<file path="config.mk">
export PLATFORM = asap7
export DESIGN_NAME = pipe_hazard_ctrl
export DESIGN_NICKNAME = d
export VERILOG_FILES = /design/src/rtl/pipe_hazard_ctrl.sv
export SDC_FILE = /design/constraint.sdc
export NUM_CORES = 1
export LEC_CHECK = 0
export BUFFER_PORTS_ARGS = -buffer_cell BUFx4_ASAP7_75t_R
export CAP_MARGIN = 15
export CORE_UTILIZATION = 25
export CORNER = TC
export DETAILED_ROUTE_END_ITERATION = 16
export PLACE_DENSITY = 0.53
export SYNTH_ARGS = -nofsm -noshare
export SYNTH_HDL_FRONTEND = slang
export SYNTH_SLANG_ARGS = --single-unit
</file>
<file path="constraint.sdc">
# times in ps, capacitances in fF
create_clock -name clk -period 500 [get_ports clk]
set_clock_uncertainty 5 [all_clocks]
set_input_delay 75 -clock clk [delete_from_list [all_inputs] [get_ports clk]]
set_output_delay 75 -clock clk [all_outputs]
set_load 3 [all_outputs]
</file>
<file path="src/rtl/pipe_hazard_ctrl.sv">
// Stall/flush sequencer for the 5-stage pipeline: per-stage hold/bubble controls,
// divide and post-redirect fetch-drop FSM, and a saturating stall-cycle counter.
module pipe_hazard_ctrl #(
   parameter int unsigned DIV_CYCLES = 32,
   parameter int unsigned CNT_W      = 6
) (
   input  logic        clk,
   input  logic        rset,
   input  logic [4:0]  id_rs,
   input  logic [4:0]  id_rt,
   input  logic        id_uses_rs,
   input  logic        id_uses_rt,
   input  logic        ex_mem_read,
   input  logic [4:0]  ex_regW,
   input  logic        div_start,
   input  logic        mem_wait,
   input  logic        inst_wait,
   input  logic        exc_valid,
   output logic        pc_en,
   output logic        if_id_en,
   output logic        id_ex_en,
   output logic        ex_mem_en,
   output logic        mem_wb_en,
   output logic        if_id_flush,
   output logic        id_ex_flush,
   output logic        ex_mem_flush,
   output logic        mem_wb_flush,
   output logic        div_busy,
   output logic        div_done,
   output logic [31:0] stall_cycles
);

   typedef enum logic [1:0] {StRun, StDiv, StDrop} state_e;

   localparam logic [CNT_W-1:0] DivLoad = CNT_W'(DIV_CYCLES - 1);

   state_e           r_state, w_state_nxt;
   logic [CNT_W-1:0] r_cnt, w_cnt_nxt;
   logic [31:0]      r_stall;
   logic             w_load_use;

   assign w_load_use = (r_state == StRun) && ex_mem_read && (ex_regW != 5'd0) &&
                       ((id_uses_rs && (id_rs == ex_regW)) ||
                        (id_uses_rt && (id_rt == ex_regW)));

   assign div_busy     = (r_state == StDiv) && !rset;
   assign stall_cycles = r_stall;

   always_comb begin
      w_state_nxt  = r_state;
      w_cnt_nxt    = r_cnt;
      pc_en        = 1'b1;
      if_id_en     = 1'b1;
      id_ex_en     = 1'b1;
      ex_mem_en    = 1'b1;
      mem_wb_en    = 1'b1;
      if_id_flush  = 1'b0;
      id_ex_flush  = 1'b0;
      ex_mem_flush = 1'b0;
      mem_wb_flush = 1'b0;
      div_done     = 1'b0;
      if (rset) begin
         pc_en        = 1'b0;
         if_id_en     = 1'b0;
         id_ex_en     = 1'b0;
         ex_mem_en    = 1'b0;
         mem_wb_en    = 1'b0;
         if_id_flush  = 1'b1;
         id_ex_flush  = 1'b1;
         ex_mem_flush = 1'b1;
         mem_wb_flush = 1'b1;
         w_state_nxt  = StRun;
         w_cnt_nxt    = '0;
      end else if (exc_valid) begin
         // Redirect: PC takes the vector, every in-flight instruction is squashed.
         if_id_flush  = 1'b1;
         id_ex_flush  = 1'b1;
         ex_mem_flush = 1'b1;
         mem_wb_flush = 1'b1;
         w_cnt_nxt    = '0;
         w_state_nxt  = inst_wait ? StDrop : StRun;
      end else if (mem_wait) begin
         pc_en        = 1'b0;
         if_id_en     = 1'b0;
         id_ex_en     = 1'b0;
         ex_mem_en    = 1'b0;
         mem_wb_flush = 1'b1;
      end else if (r_state == StDiv) begin
         if (r_cnt == '0) begin
            div_done    = 1'b1;
            w_state_nxt = StRun;
         end else begin
            pc_en        = 1'b0;
            if_id_en     = 1'b0;
            id_ex_en     = 1'b0;
            ex_mem_en    = 1'b0;
            ex_mem_flush = 1'b1;
            w_cnt_nxt    = r_cnt - 1'b1;
         end
      end else if ((r_state == StRun) && div_start) begin
         pc_en        = 1'b0;
         if_id_en     = 1'b0;
         id_ex_en     = 1'b0;
         ex_mem_en    = 1'b0;
         ex_mem_flush = 1'b1;
         w_state_nxt  = StDiv;
         w_cnt_nxt    = DivLoad;
      end else if (w_load_use) begin
         pc_en       = 1'b0;
         if_id_en    = 1'b0;
         id_ex_flush = 1'b1;
      end else if (r_state == StDrop) begin
         // The fetch issued before the redirect is stale; bubble it when it lands.
         pc_en       = 1'b0;
         if_id_flush = 1'b1;
         if (!inst_wait) begin
            w_state_nxt = StRun;
         end
      end else if (inst_wait) begin
         pc_en       = 1'b0;
         if_id_flush = 1'b1;
      end
   end

   always_ff @(posedge clk) begin
      if (rset) begin
         r_state <= StRun;
         r_cnt   <= '0;
         r_stall <= '0;
      end else begin
         r_state <= w_state_nxt;
         r_cnt   <= w_cnt_nxt;
         if (!pc_en && (r_stall != 32'hFFFF_FFFF)) begin
            r_stall <= r_stall + 32'd1;
         end
      end
   end

endmodule

</file>
==> Yosys cells after proc, flatten, opt, wreduce, memory -nomap -nowiden <==
Cells that the tools add are included.
{ "totals": {"register_bits": 40, "latchBits": 0, "ramBits": 0, "romBits": 0, "input_bits": 24, "memories": 0} }
{ "classes": {"add_sub_neg": 2, "n_mul": 0, "div": 0, "magnitude_cmp": 0, "n_eq_ne": 10, "shift": 0, "mux": 60, "n_bitwise": 1, "n_reduce_logical": 19} }
{ "ops": {"columns": ["operator", "n"], "rows": [
  ["$mux W1", 48],
  ["$add A32 B1 Y32 const B", 1],
  ["$ne A32 B32 Y1 const B", 1],
  ["$mux W2", 9],
  ["$mux W6", 3],
  ["$eq A5 B5 Y1", 2],
  ["$logic_and A1 B1 Y1", 8],
  ["$logic_not A6 Y1", 1],
  ["$sub A6 B1 Y6 const B", 1],
  ["$reduce_and A5 Y1", 1],
  ["$reduce_bool A5 Y1", 1],
  ["$ne A4 B1 Y1 const B", 1],
  ["$ne A4 B2 Y1 const B", 1],
  ["$reduce_bool A4 Y1", 1],
  ["$ne A3 B2 Y1 const B", 1],
  ["$reduce_and A3 Y1", 1],
  ["$eq A2 B1 Y1 const B", 1],
  ["$eq A2 B2 Y1 const B", 1],
  ["$logic_not A1 Y1", 2],
  ["$logic_not A2 Y1", 1],
  ["$ne A2 B1 Y1 const B", 1],
  ["$ne A2 B2 Y1 const B", 1],
  ["$reduce_bool A2 Y1", 1],
  ["$reduce_or A2 Y1", 1],
  ["2 further kinds", 2]
]} }

==> Logic depth before layout (Yosys ltp) <==
Gate-level depths: netlist (run 1).
{ "logic_depth": {"ltp_word": 12, "mapped_depth": 11, "depth_no_buf": 7} }

==> Worst setup path before layout (run 1) <==
No wires, ideal clock.
{ "synth_path": {"path_kind": "reg2reg", "start": "reg r_stall[0] (netlist: stall_cycles[0])", "end": "reg r_stall[10] (netlist: stall_cycles[10])", "arrival_ps": 377.1, "required_ps": 474.8, "slack_ps": 97.8, "stages_incl_launch_ff": 12, "path_buffers": 4, "path_cell_list": "DFFHQNx1 OR5x1 OR5x1 BUFx6f OR3x1 BUFx6f NOR2x2 OR3x1 BUFx6f BUFx12f OR3x1 AND3x2"} }
{ "synth_via": {"elab_chain_len": 2, "elab_cells_between_ends": 3, "classes_between": "add/sub (1); eq/ne (1); reduce/logical (1)"} }
{ "synth_lines": {"columns": ["item", "line", "text"], "rows": [
  ["from (decl)", "39", "logic [31:0] r_stall;"],
  ["from (signal assigned)", "134", "r_stall <= r_stall + 32'd1;"],
  ["branches (longest 2 deep; another with $add A32 B1 Y32)", null, null]
]} }
Parallel ways; which one is timed is not known.
A chain may end at the register's enable or synchronous reset.

==> Final worst setup path (run 1) <==
{ "layout_path": {"start": "reg r_stall[0] (netlist: stall_cycles[0])", "end": "reg r_stall[21] (netlist: stall_cycles[21])"} }
Same word-level chain as after synthesis.

==> results of run 1 <==
## per-layer routing
layer  track usage  wire length, um  vias to the layer above
M2           0.108              351                     1577
M4          0.0268               84                       31
M1               -                -                     1207
M5          0.0101               19                        0
M6               0                0                        0
M7               0                0                        -
M3          0.0948              407                      145
## power groups by stage
stage / clock (uW) / combinational (uW) / sequential, uW
6_report: 52.8 / 38.8 / 98.0
5_1_grt: 56.9 / 40.5 / 98.1
3_3_place_gp: 0 / 39.0 / 102
2_1_floorplan: 0 / 31.1 / 101
4_1_cts: 54.0 / 39.1 / 98.0
3_5_place_dp: 0 / 39.0 / 102
## worst paths after layout
| path | from | endpoint | slack [ps] | depth (start not counted) |
|---|---|---|---|---|
| hold / removal | stall_cycles[31] | stall_cycles[31] | 53 | 1 |
| setup / recovery | stall_cycles[0] | stall_cycles[21] | 61 | 8 |
| setup reg to reg | stall_cycles[0] | stall_cycles[21] | 61 | 8 |
| hold reg to reg | stall_cycles[31] | stall_cycles[31] | 53 | 1 |
## stage by stage
step,utilization,area [um2],setup WS (ps)
after floorplan,-,40.3,97.8
after global placement,0.307,48.2,66.6
after detailed placement,0.307,48.2,59.6
after CTS,0.311,48.8,61.8
after global routing,0.311,48.8,45.8
final,0.311,48.8,60.5
## logic make-up after synthesis
| kind of cell | Yosys count | share of synthesized area |
|---|---|---|
| compound gates | 67 | 0.234 |
| xor+xnor | 9 | 0.0358 |
| flops | 40 | 0.289 |
| simple gates | 126 | 0.336 |
| buf+inv | 69 | 0.104 |
## cells in the mapped netlist
master,instances
INVx1_ASAP7_75t_R,51
DFFHQNx1_ASAP7_75t_R,40
AND3x1_ASAP7_75t_R,21
OR3x1_ASAP7_75t_R,20
NOR2x1_ASAP7_75t_R,16
AO21x1_ASAP7_75t_R,13
OA211x2_ASAP7_75t_R,13
BUFx2_ASAP7_75t_R,12
OR2x2_ASAP7_75t_R,12
OR4x1_ASAP7_75t_R,11
OR5x1_ASAP7_75t_R,11
NAND2x1_ASAP7_75t_R,9
XNOR2x2_ASAP7_75t_R,9
NOR3x2_ASAP7_75t_R,8
OA21x2_ASAP7_75t_R,8
OA31x2_ASAP7_75t_R,8
AND2x2_ASAP7_75t_R,6
AO31x2_ASAP7_75t_R,6
AOI211x1_ASAP7_75t_R,6
OAI21x1_ASAP7_75t_R,6
AND4x1_ASAP7_75t_R,4
BUFx6f_ASAP7_75t_R,4
AND5x1_ASAP7_75t_R,3
NOR3x1_ASAP7_75t_R,3
AOI21x1_ASAP7_75t_R,2
BUFx12f_ASAP7_75t_R,2
AND3x2_ASAP7_75t_R,1
AO221x1_ASAP7_75t_R,1
AOI22x1_ASAP7_75t_R,1
NOR2x2_ASAP7_75t_R,1
OA221x2_ASAP7_75t_R,1
OA222x2_ASAP7_75t_R,1
OAI22x1_ASAP7_75t_R,1
## area by class of cell
| cell class | instances | area, um2 | area share |
|---|---|---|---|
| multi-input combinational | 202 | 24.5 | 0.501 |
| sequential | 40 | 11.7 | 0.239 |
| timing repair buffer | 70 | 7.14 | 0.146 |
| tap | 92 | 2.68 | 0.0549 |
| inverter | 51 | 2.23 | 0.0457 |
| clock buffer | 5 | 0.510 | 0.0104 |
| clock inverter | 2 | 0.146 | 0.00299 |
## registers in the layout, summed over array words and instances, names as in the netlist
signal	count
stall_cycles	32
r_cnt	6
r_state	2
==> out/summary.txt, run 1 <==
====================================================================================================
Global-route wire length before repair                                                       1370 um
Number of iterations in the first detailed-routing pass                                            4
Headroom to the max-slew limit                                                                 0.646
Vias in the first global route                                                                 2,850
Post-Syn Nets                                                                                    335
Number of violations of the max-capacitance limit                                                  0
Static leakage                                                                             0.0443 uW
Maximum fanout encountered on the critical timing path                                            22
Shortest clock period the worst path allows after layout                                      439 ps
Count of hold-fix buffers inserted at cts                                                          0
Outcome                                                                                    completed
Number of distinct library cells after synthesis                                                  33
Setup Total Neg Slack                                                                           0 ps
#FFs+latches synth                                                                                40
Final number of hold-violating endpoints                                                           0
Worst hold path class                                                                   register to register
Standard cell with the maximum stage delay on the critical path                         DFFHQNx1_ASAP7_75t_R
Routed vias                                                                                    2,960
Most common library cell in the layout ignoring fill and taps                           BUFx4_ASAP7_75t_R
Switching power                                                                              55.4 uW
# diodes                                                                                           0
Layout Nets                                                                                      394
Root Buffer Master                                                                      BUFx4_ASAP7_75t_R
Detailed-route DRC error count                                                                     0
Highest ir drop seen on vdd                                                                  1130 uV
RSZ-0062 raised after global routing                                                              no
Measured slew at the worst slew-check pin                                                     113 ps
Cells after DPL                                                                                  455
Std-Cell Core Area                                                                           157 um2
Weighted congestion at the end of routability-driven global placement                          0.520
Final setup fails                                                                                  0
Total power consumption of the routed design                                                  190 uW
Share of synthesized area occupied by flip-flops and latches                                   0.289
Yosys top cell area share                                                                      0.289
Total Routing Usage GR                                                                        0.0491
Final worst path period share                                                                  0.879
Number of synthesis warnings                                                                       1
CP Capture Type                                                                             register
Number of clock buffers inserted by TritonCTS                                                      5
Fraction of power spent switching nets                                                         0.292
Cell Count, Final, Fillers Out                                                                   462
Area contributors post-synth                                                            DFFHQNx1_ASAP7_75t_R 29%, NOR3x2_ASAP7_75t_R 5.8%, INVx1_ASAP7_75t_R 5.5%
CTS HTree Levels                                                                                   2
Flop pwr share                                                                                 0.517
Worst path required time                                                                      541 ps
Boundary Pins                                                                                     67
Achievable frequency                                                                        2.28 GHz
Clk sinks                                                                                         40
Top library cells by usage in the layout, fill and taps aside                           71 x BUFx4_ASAP7_75t_R, 51 x INVx1_ASAP7_75t_R, 40 x DFFHQNx1_ASAP7_75t_R, 21 x AND3x1_ASAP7_75t_R, 20 x OR3x1_ASAP7_75t_R
Power per standard cell area                                                             3880 mW/mm2
IO buf count                                                                                      66
Initial standard-cell utilization of the core                                                  0.257
Maximum number of pins on one net before global-route repair                                      24
Endpoint arrival time on the critical path                                                    480 ps
Syn_area_per_cell                                                                          0.130 um2
Layout cell share with drive strength beyond 1                                                 0.408
Clock insertion delay at the later pin of the skew report                                      58 ps
Number of gates resized after CTS                                                                  0
Kind of start point of the critical path                                                    register
Syn Inst Count                                                                                   311
Cell row count                                                                                    46
Slowest stage delay, CP                                                                        73 ps
Clock tree from TritonCTS                                                                      built
Global route overflow                                                                              0
Via-per-instance ratio                                                                          6.41
Clock-pin slew reported for the worst setup and hold paths after clock tree synthesis          25 ps
Post-synth top area cell                                                                DFFHQNx1_ASAP7_75t_R
Most numerous cell on the critical path                                                 OR5x1_ASAP7_75t_R
Maximum buffer depth of the clock tree                                                             2
Mapped Area                                                                                 40.3 um2
Worst-path cell chain                                                                   OR5x1 -> OR5x1 -> OR3x1 -> NOR2x2 -> OR3x1 -> BUFx6f -> OR5x1 -> AND3x1
Total wire length after detailed routing                                                      862 um
Die width                                                                                    14.7 um
Number of nets with antenna violations after routing                                               0
Number of setup buffers added after CTS                                                            0
Total half-perimeter wirelength after legalization and detailed placement                     668 um
Share of power burned in combinational logic                                                   0.204
Area overhead of the layout relative to synthesis                                              21.1%
Internal power                                                                                134 uW
Tightest hold margin                                                                         53.1 ps
Max-slew violations                                                                                0
Setup Crit Path Kind                                                                    register to register
Die Height                                                                                   14.7 um
Number of DRC violations after detailed-routing iteration 0                                       33
Portion of total power attributed to the clock network                                         0.279
Total buffers and inverters traversed by the critical path                                         1
Area of the die                                                                              216 um2
Number of filler cells placed in the layout                                                      726
Largest delay contributor family on the critical path                                   simple AND/OR/NAND/NOR gates
Average wire per standard cell                                                               1.87 um
====================================================================================================
(Power assumes the default switching activity.)
==> inputs of run 2 (changes only) <==
RECOVER_POWER = 100   (was not set)
==> out/summary.txt, run 2 (synthesis gave the netlist of run 1 again) <==
====================================================================================================
Area overhead of the layout relative to synthesis                                              20.6%   was 21.1%
Measured slew at the worst slew-check pin                                                     201 ps   was 113 ps
Final number of hold-violating endpoints                                                           0   unchanged
Cell row count                                                                                    46   unchanged
Layout cell share with drive strength beyond 1                                                 0.405   was 0.408
Worst hold path class                                                                   register to register   unchanged
Area of the die                                                                              216 um2   unchanged
Slowest stage delay, CP                                                                        85 ps   was 73 ps
Total Routing Usage GR                                                                        0.0491   unchanged
Global route overflow                                                                              0   unchanged
Routed vias                                                                                    2,971   was 2,960
Average wire per standard cell                                                               1.87 um   about the same
Headroom to the max-slew limit                                                                 0.373   was 0.646
Die width                                                                                    14.7 um   unchanged
Clock insertion delay at the later pin of the skew report                                      58 ps   about the same
Tightest hold margin                                                                         52.9 ps   was 53.1 ps
Root Buffer Master                                                                      BUFx4_ASAP7_75t_R   unchanged
Maximum fanout encountered on the critical timing path                                            23   was 22
Final setup fails                                                                                  0   unchanged
Std-Cell Core Area                                                                           157 um2   unchanged
# diodes                                                                                           0   unchanged
Number of violations of the max-capacitance limit                                                  0   unchanged
Static leakage                                                                             0.0441 uW   was 0.0443 uW
RSZ-0062 raised after global routing                                                              no   unchanged
Setup Total Neg Slack                                                                           0 ps   unchanged
Number of clock buffers inserted by TritonCTS                                                      5   unchanged
Layout Nets                                                                                      394   unchanged
Flip-flop count of the largest register, all copies and words added                               32   unchanged
Boundary Pins                                                                                     67   unchanged
Power per standard cell area                                                             3890 mW/mm2   was 3880 mW/mm2
Shortest clock period the worst path allows after layout                                      458 ps   was 439 ps
Weighted congestion at the end of routability-driven global placement                          0.520   unchanged
Max-slew violations                                                                                0   unchanged
Number of gates resized after CTS                                                                  0   unchanged
Instance area at placement                                                                  48.2 um2   unchanged
Most common library cell in the layout ignoring fill and taps                           BUFx4_ASAP7_75t_R   unchanged
Outcome                                                                                    completed   unchanged
Worst path required time                                                                      539 ps   was 541 ps
Final worst path period share                                                                  0.916   was 0.879
Highest ir drop seen on vdd                                                                  1120 uV   was 1130 uV
Standard cell with the maximum stage delay on the critical path                         NOR3x1_ASAP7_75t_R   was DFFHQNx1_ASAP7_75t_R
CTS HTree Levels                                                                                   2   unchanged
Number of setup buffers added after CTS                                                            0   unchanged
Total wire length after detailed routing                                                      866 um   was 862 um
Number of nets with antenna violations after routing                                               0   unchanged
Number of filler cells placed in the layout                                                      725   was 726
IO buf count                                                                                      66   unchanged
Via-per-instance ratio                                                                          6.43   was 6.41
Count of hold-fix buffers inserted at cts                                                          0   unchanged
Maximum number of pins on one net before global-route repair                                      24   unchanged
Endpoint arrival time on the critical path                                                    497 ps   was 480 ps
Total half-perimeter wirelength after legalization and detailed placement                     668 um   unchanged
Worst-path cell chain                                                                   OR5x1 -> OR5x1 -> OR3x1 -> NOR2x2 -> NOR3x1 -> AND4x1 -> NOR3x2   was OR5x1 -> OR5x1 -> OR3x1 -> NOR2x2 -> OR3x1 -> BUFx6f -> OR5x1 -> AND3x1
Setup Crit Path Kind                                                                    register to register   unchanged
Number of iterations in the first detailed-routing pass                                            4   unchanged
Top library cells by usage in the layout, fill and taps aside                           70 x BUFx4_ASAP7_75t_R, 51 x INVx1_ASAP7_75t_R, 40 x DFFHQNx1_ASAP7_75t_R, 21 x AND3x1_ASAP7_75t_R, 20 x OR3x1_ASAP7_75t_R   was 71 x BUFx4_ASAP7_75t_R, 51 x INVx1_ASAP7_75t_R, 40 x DFFHQNx1_ASAP7_75t_R, 21 x AND3x1_ASAP7_75t_R, 20 x OR3x1_ASAP7_75t_R
Number of DRC violations after detailed-routing iteration 0                                       33   unchanged
Achievable frequency                                                                        2.18 GHz   was 2.28 GHz
Maximum buffer depth of the clock tree                                                             2   unchanged
Detailed-route DRC error count                                                                     0   unchanged
Clock tree from TritonCTS                                                                      built   unchanged
Die Height                                                                                   14.7 um   unchanged
Most numerous cell on the critical path                                                 OR5x1_ASAP7_75t_R   unchanged
Clk sinks                                                                                         40   unchanged
Global-route wire length before repair                                                       1370 um   unchanged
Post-Layout Inst Area                                                                       48.7 um2   was 48.8 um2
CP Capture Type                                                                             register   unchanged
Kind of start point of the critical path                                                    register   unchanged
Clock-pin slew reported for the worst setup and hold paths after clock tree synthesis          25 ps   about the same
Initial standard-cell utilization of the core                                                  0.257   unchanged
Vias in the first global route                                                                 2,850   unchanged
====================================================================================================
[run 2: metrics by stage]
step | power, uW | utilization | setup slack, ps | instances
detailed placement | 141 | 0.307 | 59.6 | 455
floorplan | 132 | - | 97.8 | 311
global route | 195 | 0.310 | 25.0 | 462
finish | 189 | 0.310 | 42.0 | 462
global placement | 141 | 0.307 | 66.6 | 455
CTS | 191 | 0.311 | 61.8 | 462
[run 2: final timing paths]
path	start	end	slack, ps	depth (start not counted)
min	stall_cycles[31]	stall_cycles[31]	53	1
max reg2reg	stall_cycles[0]	stall_cycles[18]	42	7
max	stall_cycles[0]	stall_cycles[18]	42	7
min reg2reg	stall_cycles[31]	stall_cycles[31]	53	1
[run 2: worst max-delay path: cells and delay by family (launching register included)]
| kind | cells | cell delay, ps |
|---|---|---|
| DFF | 1 | 74 |
| and+or+nand+nor | 7 | 359 |
[run 2: layer usage]
layer	share of wire	global-route usage	up-vias	wire length (um)
M1	-	-	1207	-
M2	0.41	0.108	1583	353
M3	0.47	0.0948	150	406
M4	0.099	0.0268	31	86
M5	0.022	0.0101	0	19
M6	0	0	0	0
M7	0	0	-	0
[run 2: final cells by class]
class | count | area [um2] | share of cell area
clock inverters | 2 | 0.146 | 0.00300
inverters | 51 | 2.23 | 0.0458
clock buffers | 5 | 0.510 | 0.0105
well taps | 92 | 2.68 | 0.0551
flip-flops and latches | 40 | 11.7 | 0.240
multi-input cells | 202 | 24.3 | 0.500
repair buffers | 70 | 7.10 | 0.146
[run 2: report_power, final]
group          switching [uW]  total [uW]  internal, uW
combinational            20.1        38.4          18.3
clock                    33.1        53.0          19.9
sequential               2.18        98.0          95.8
total                    55.4         189           134
==> inputs of run 3 (changes only) <==
clock period = 530 ps   (was 500 ps; I/O delays follow)
==> out/summary.txt, run 3 (synthesis gave the netlist of run 1 again) <==
====================================================================================================
Headroom to the max-slew limit                                                                 0.356   was 0.373
Shortest clock period the worst path allows after layout                                      477 ps   was 458 ps
Clock-pin slew reported for the worst setup and hold paths after clock tree synthesis          25 ps   about the same
Global-route wire length before repair                                                       1420 um   was 1370 um
Layout cell share with drive strength beyond 1                                                 0.405   unchanged
Tightest hold margin                                                                         52.0 ps   was 52.9 ps
Weighted congestion at the end of routability-driven global placement                          0.532   was 0.520
Number of DRC violations after detailed-routing iteration 0                                       85   was 33
Wire length on M2                                                                             358 um   was 353 um
Cell Count, Final, Fillers Out                                                                   462   unchanged
Clk sinks                                                                                         40   unchanged
Layout Nets                                                                                      393   was 394
Number of nets with antenna violations after routing                                               0   unchanged
Flip-flop count of the largest register, all copies and words added                               32   unchanged
Clock insertion delay at the later pin of the skew report                                      57 ps   was 58 ps
Via-per-instance ratio                                                                          6.47   was 6.43
Endpoint arrival time on the critical path                                                    517 ps   was 497 ps
Most common library cell in the layout ignoring fill and taps                           BUFx4_ASAP7_75t_R   unchanged
Number of gates resized after CTS                                                                  0   unchanged
Max-slew violations                                                                                0   unchanged
Global route overflow                                                                              0   unchanged
Min-delay src                                                                           stall_cycles[31]   unchanged
Switching power                                                                              52.0 uW   was 55.4 uW
Root Buffer Master                                                                      BUFx4_ASAP7_75t_R   unchanged
Area overhead of the layout relative to synthesis                                              20.7%   was 20.6%
Outcome                                                                                    completed   unchanged
Top routing layer used                                                                            M5   unchanged
Count of hold-fix buffers inserted at cts                                                          0   unchanged
Total power consumption of the routed design                                                  187 uW   was 189 uW
Share of power burned in combinational logic                                                   0.191   was 0.203
M4 WL post-DR                                                                                  83 um   was 86 um
Maximum number of pins on one net before global-route repair                                      24   unchanged
Cell row count                                                                                    46   unchanged
Maximum fanout encountered on the critical timing path                                            18   was 23
Power per standard cell area                                                             3830 mW/mm2   was 3890 mW/mm2
Post-route worst setup slack                                                                 53.1 ps   was 42.0 ps
Number of setup buffers added after CTS                                                            0   unchanged
RSZ-0062 raised after global routing                                                              no   unchanged
Setup Crit Path Kind                                                                    register to register   unchanged
Number of violations of the max-capacitance limit                                                  0   unchanged
Measured slew at the worst slew-check pin                                                     206 ps   was 201 ps
Final setup fails                                                                                  0   unchanged
Cells after DPL                                                                                  454   was 455
Total half-perimeter wirelength after legalization and detailed placement                     681 um   was 668 um
Worst path required time                                                                      570 ps   was 539 ps
Final worst path period share                                                                  0.900   was 0.916
Boundary Pins                                                                                     67   unchanged
CP Capture Type                                                                             register   unchanged
Std-Cell Core Area                                                                           157 um2   unchanged
M3 WL                                                                                         420 um   was 406 um
Clock tree from TritonCTS                                                                      built   unchanged
Top library cells by usage in the layout, fill and taps aside                           70 x BUFx4_ASAP7_75t_R, 51 x INVx1_ASAP7_75t_R, 40 x DFFHQNx1_ASAP7_75t_R, 21 x AND3x1_ASAP7_75t_R, 20 x OR3x1_ASAP7_75t_R   unchanged
Static leakage                                                                             0.0441 uW   about the same
# diodes                                                                                           0   unchanged
Vias in the first global route                                                                 2,899   was 2,850
Average wire per standard cell                                                               1.90 um   was 1.87 um
Pre-CTS setup slack                                                                          78.8 ps   was 59.6 ps
Setup Total Neg Slack                                                                           0 ps   unchanged
Internal power                                                                                135 uW   was 134 uW
Routed vias                                                                                    2,991   was 2,971
CTS HTree Levels                                                                                   2   unchanged
Die Height                                                                                   14.7 um   unchanged
Startpoint of the most critical setup path                                              stall_cycles[0]   unchanged
Highest ir drop seen on vdd                                                                   873 uV   was 1120 uV
Kind of start point of the critical path                                                    register   unchanged
Worst r2r src                                                                           stall_cycles[0]   unchanged
Portion of total power attributed to the clock network                                         0.314   was 0.280
Detailed-route DRC error count                                                                     0   unchanged
Flop pwr share                                                                                 0.495   was 0.517
Achievable frequency                                                                        2.10 GHz   was 2.18 GHz
Slack of the worst reg-to-reg path                                                             53 ps   was 42 ps
Final number of hold-violating endpoints                                                           0   unchanged
Maximum buffer depth of the clock tree                                                             2   unchanged
Worst hold path class                                                                   register to register   unchanged
Fraction of power spent switching nets                                                         0.278   was 0.293
Area of the die                                                                              216 um2   unchanged
Total wire length after detailed routing                                                      876 um   was 866 um
Initial standard-cell utilization of the core                                                  0.257   unchanged
IO buf count                                                                                      66   unchanged
Number of iterations in the first detailed-routing pass                                            4   unchanged
Number of clock buffers inserted by TritonCTS                                                      5   unchanged
Total Routing Usage GR                                                                        0.0510   was 0.0491
Die width                                                                                    14.7 um   unchanged
====================================================================================================
## run 3: changes by cell type in the layout (fill, tap and decap cells not counted)
cell,change
BUFx10_ASAP7_75t_R,+1
BUFx3_ASAP7_75t_R,-1
BUFx6f_ASAP7_75t_R,-1
BUFx2_ASAP7_75t_R,+2
INVx3_ASAP7_75t_R,-1
## run 3: stage by stage
step                 util  area (um2)
floorplan               -        40.3
global placement    0.306        48.1
finish              0.310        48.7
global route        0.310        48.7
detailed placement  0.306        48.1
CTS                 0.312        49.0
## run 3: critical path, stage by stage (launching register included)
cell,delay [ps]
DFFHQNx1_ASAP7_75t_R,73
OR5x1_ASAP7_75t_R,64
OR5x1_ASAP7_75t_R,57
OR3x1_ASAP7_75t_R,59
NOR2x2_ASAP7_75t_R,23
OR3x1_ASAP7_75t_R,53
BUFx2_ASAP7_75t_R,65
OR5x1_ASAP7_75t_R,39
AND3x1_ASAP7_75t_R,24
## run 3: power by group through the flow
| stage | Sequential [uW] | Clock, uW | Combinational (uW) |
|---|---|---|---|
| after floorplan | 95.6 | 0 | 29.4 |
| after global placement | 96.2 | 0 | 36.7 |
| after detailed placement | 96.3 | 0 | 36.7 |
| after CTS | 92.4 | 60.1 | 36.8 |
| after global routing | 92.5 | 63.3 | 37.6 |
| final | 92.4 | 58.6 | 35.7 |
## run 3: path summary, 6_finish.rpt
check | endpoint | cells after the start
setup / recovery | stall_cycles[21] | 8
hold / removal | stall_cycles[31] | 1
setup reg to reg | stall_cycles[21] | 8
hold reg to reg | stall_cycles[31] | 1
## run 3: cell type report
| class | instances | area [um2] |
|---|---|---|
| inverter | 51 | 2.23 |
| multi-input combinational | 202 | 24.3 |
| sequential | 40 | 11.7 |
| fill | 729 | 108 |
| tap | 92 | 2.68 |
| clock buffer | 7 | 0.787 |
| timing repair buffer | 69 | 6.94 |
| clock inverter | 1 | 0.0729 |
## run 3: routing by layer
layer / global-route usage / vias up
M4: 0.0242 / 30
M1: - / 1207
M5: 0.00931 / 0
M3: 0.101 / 153
M6: 0 / 0
M2: 0.114 / 1601
M7: 0 / -
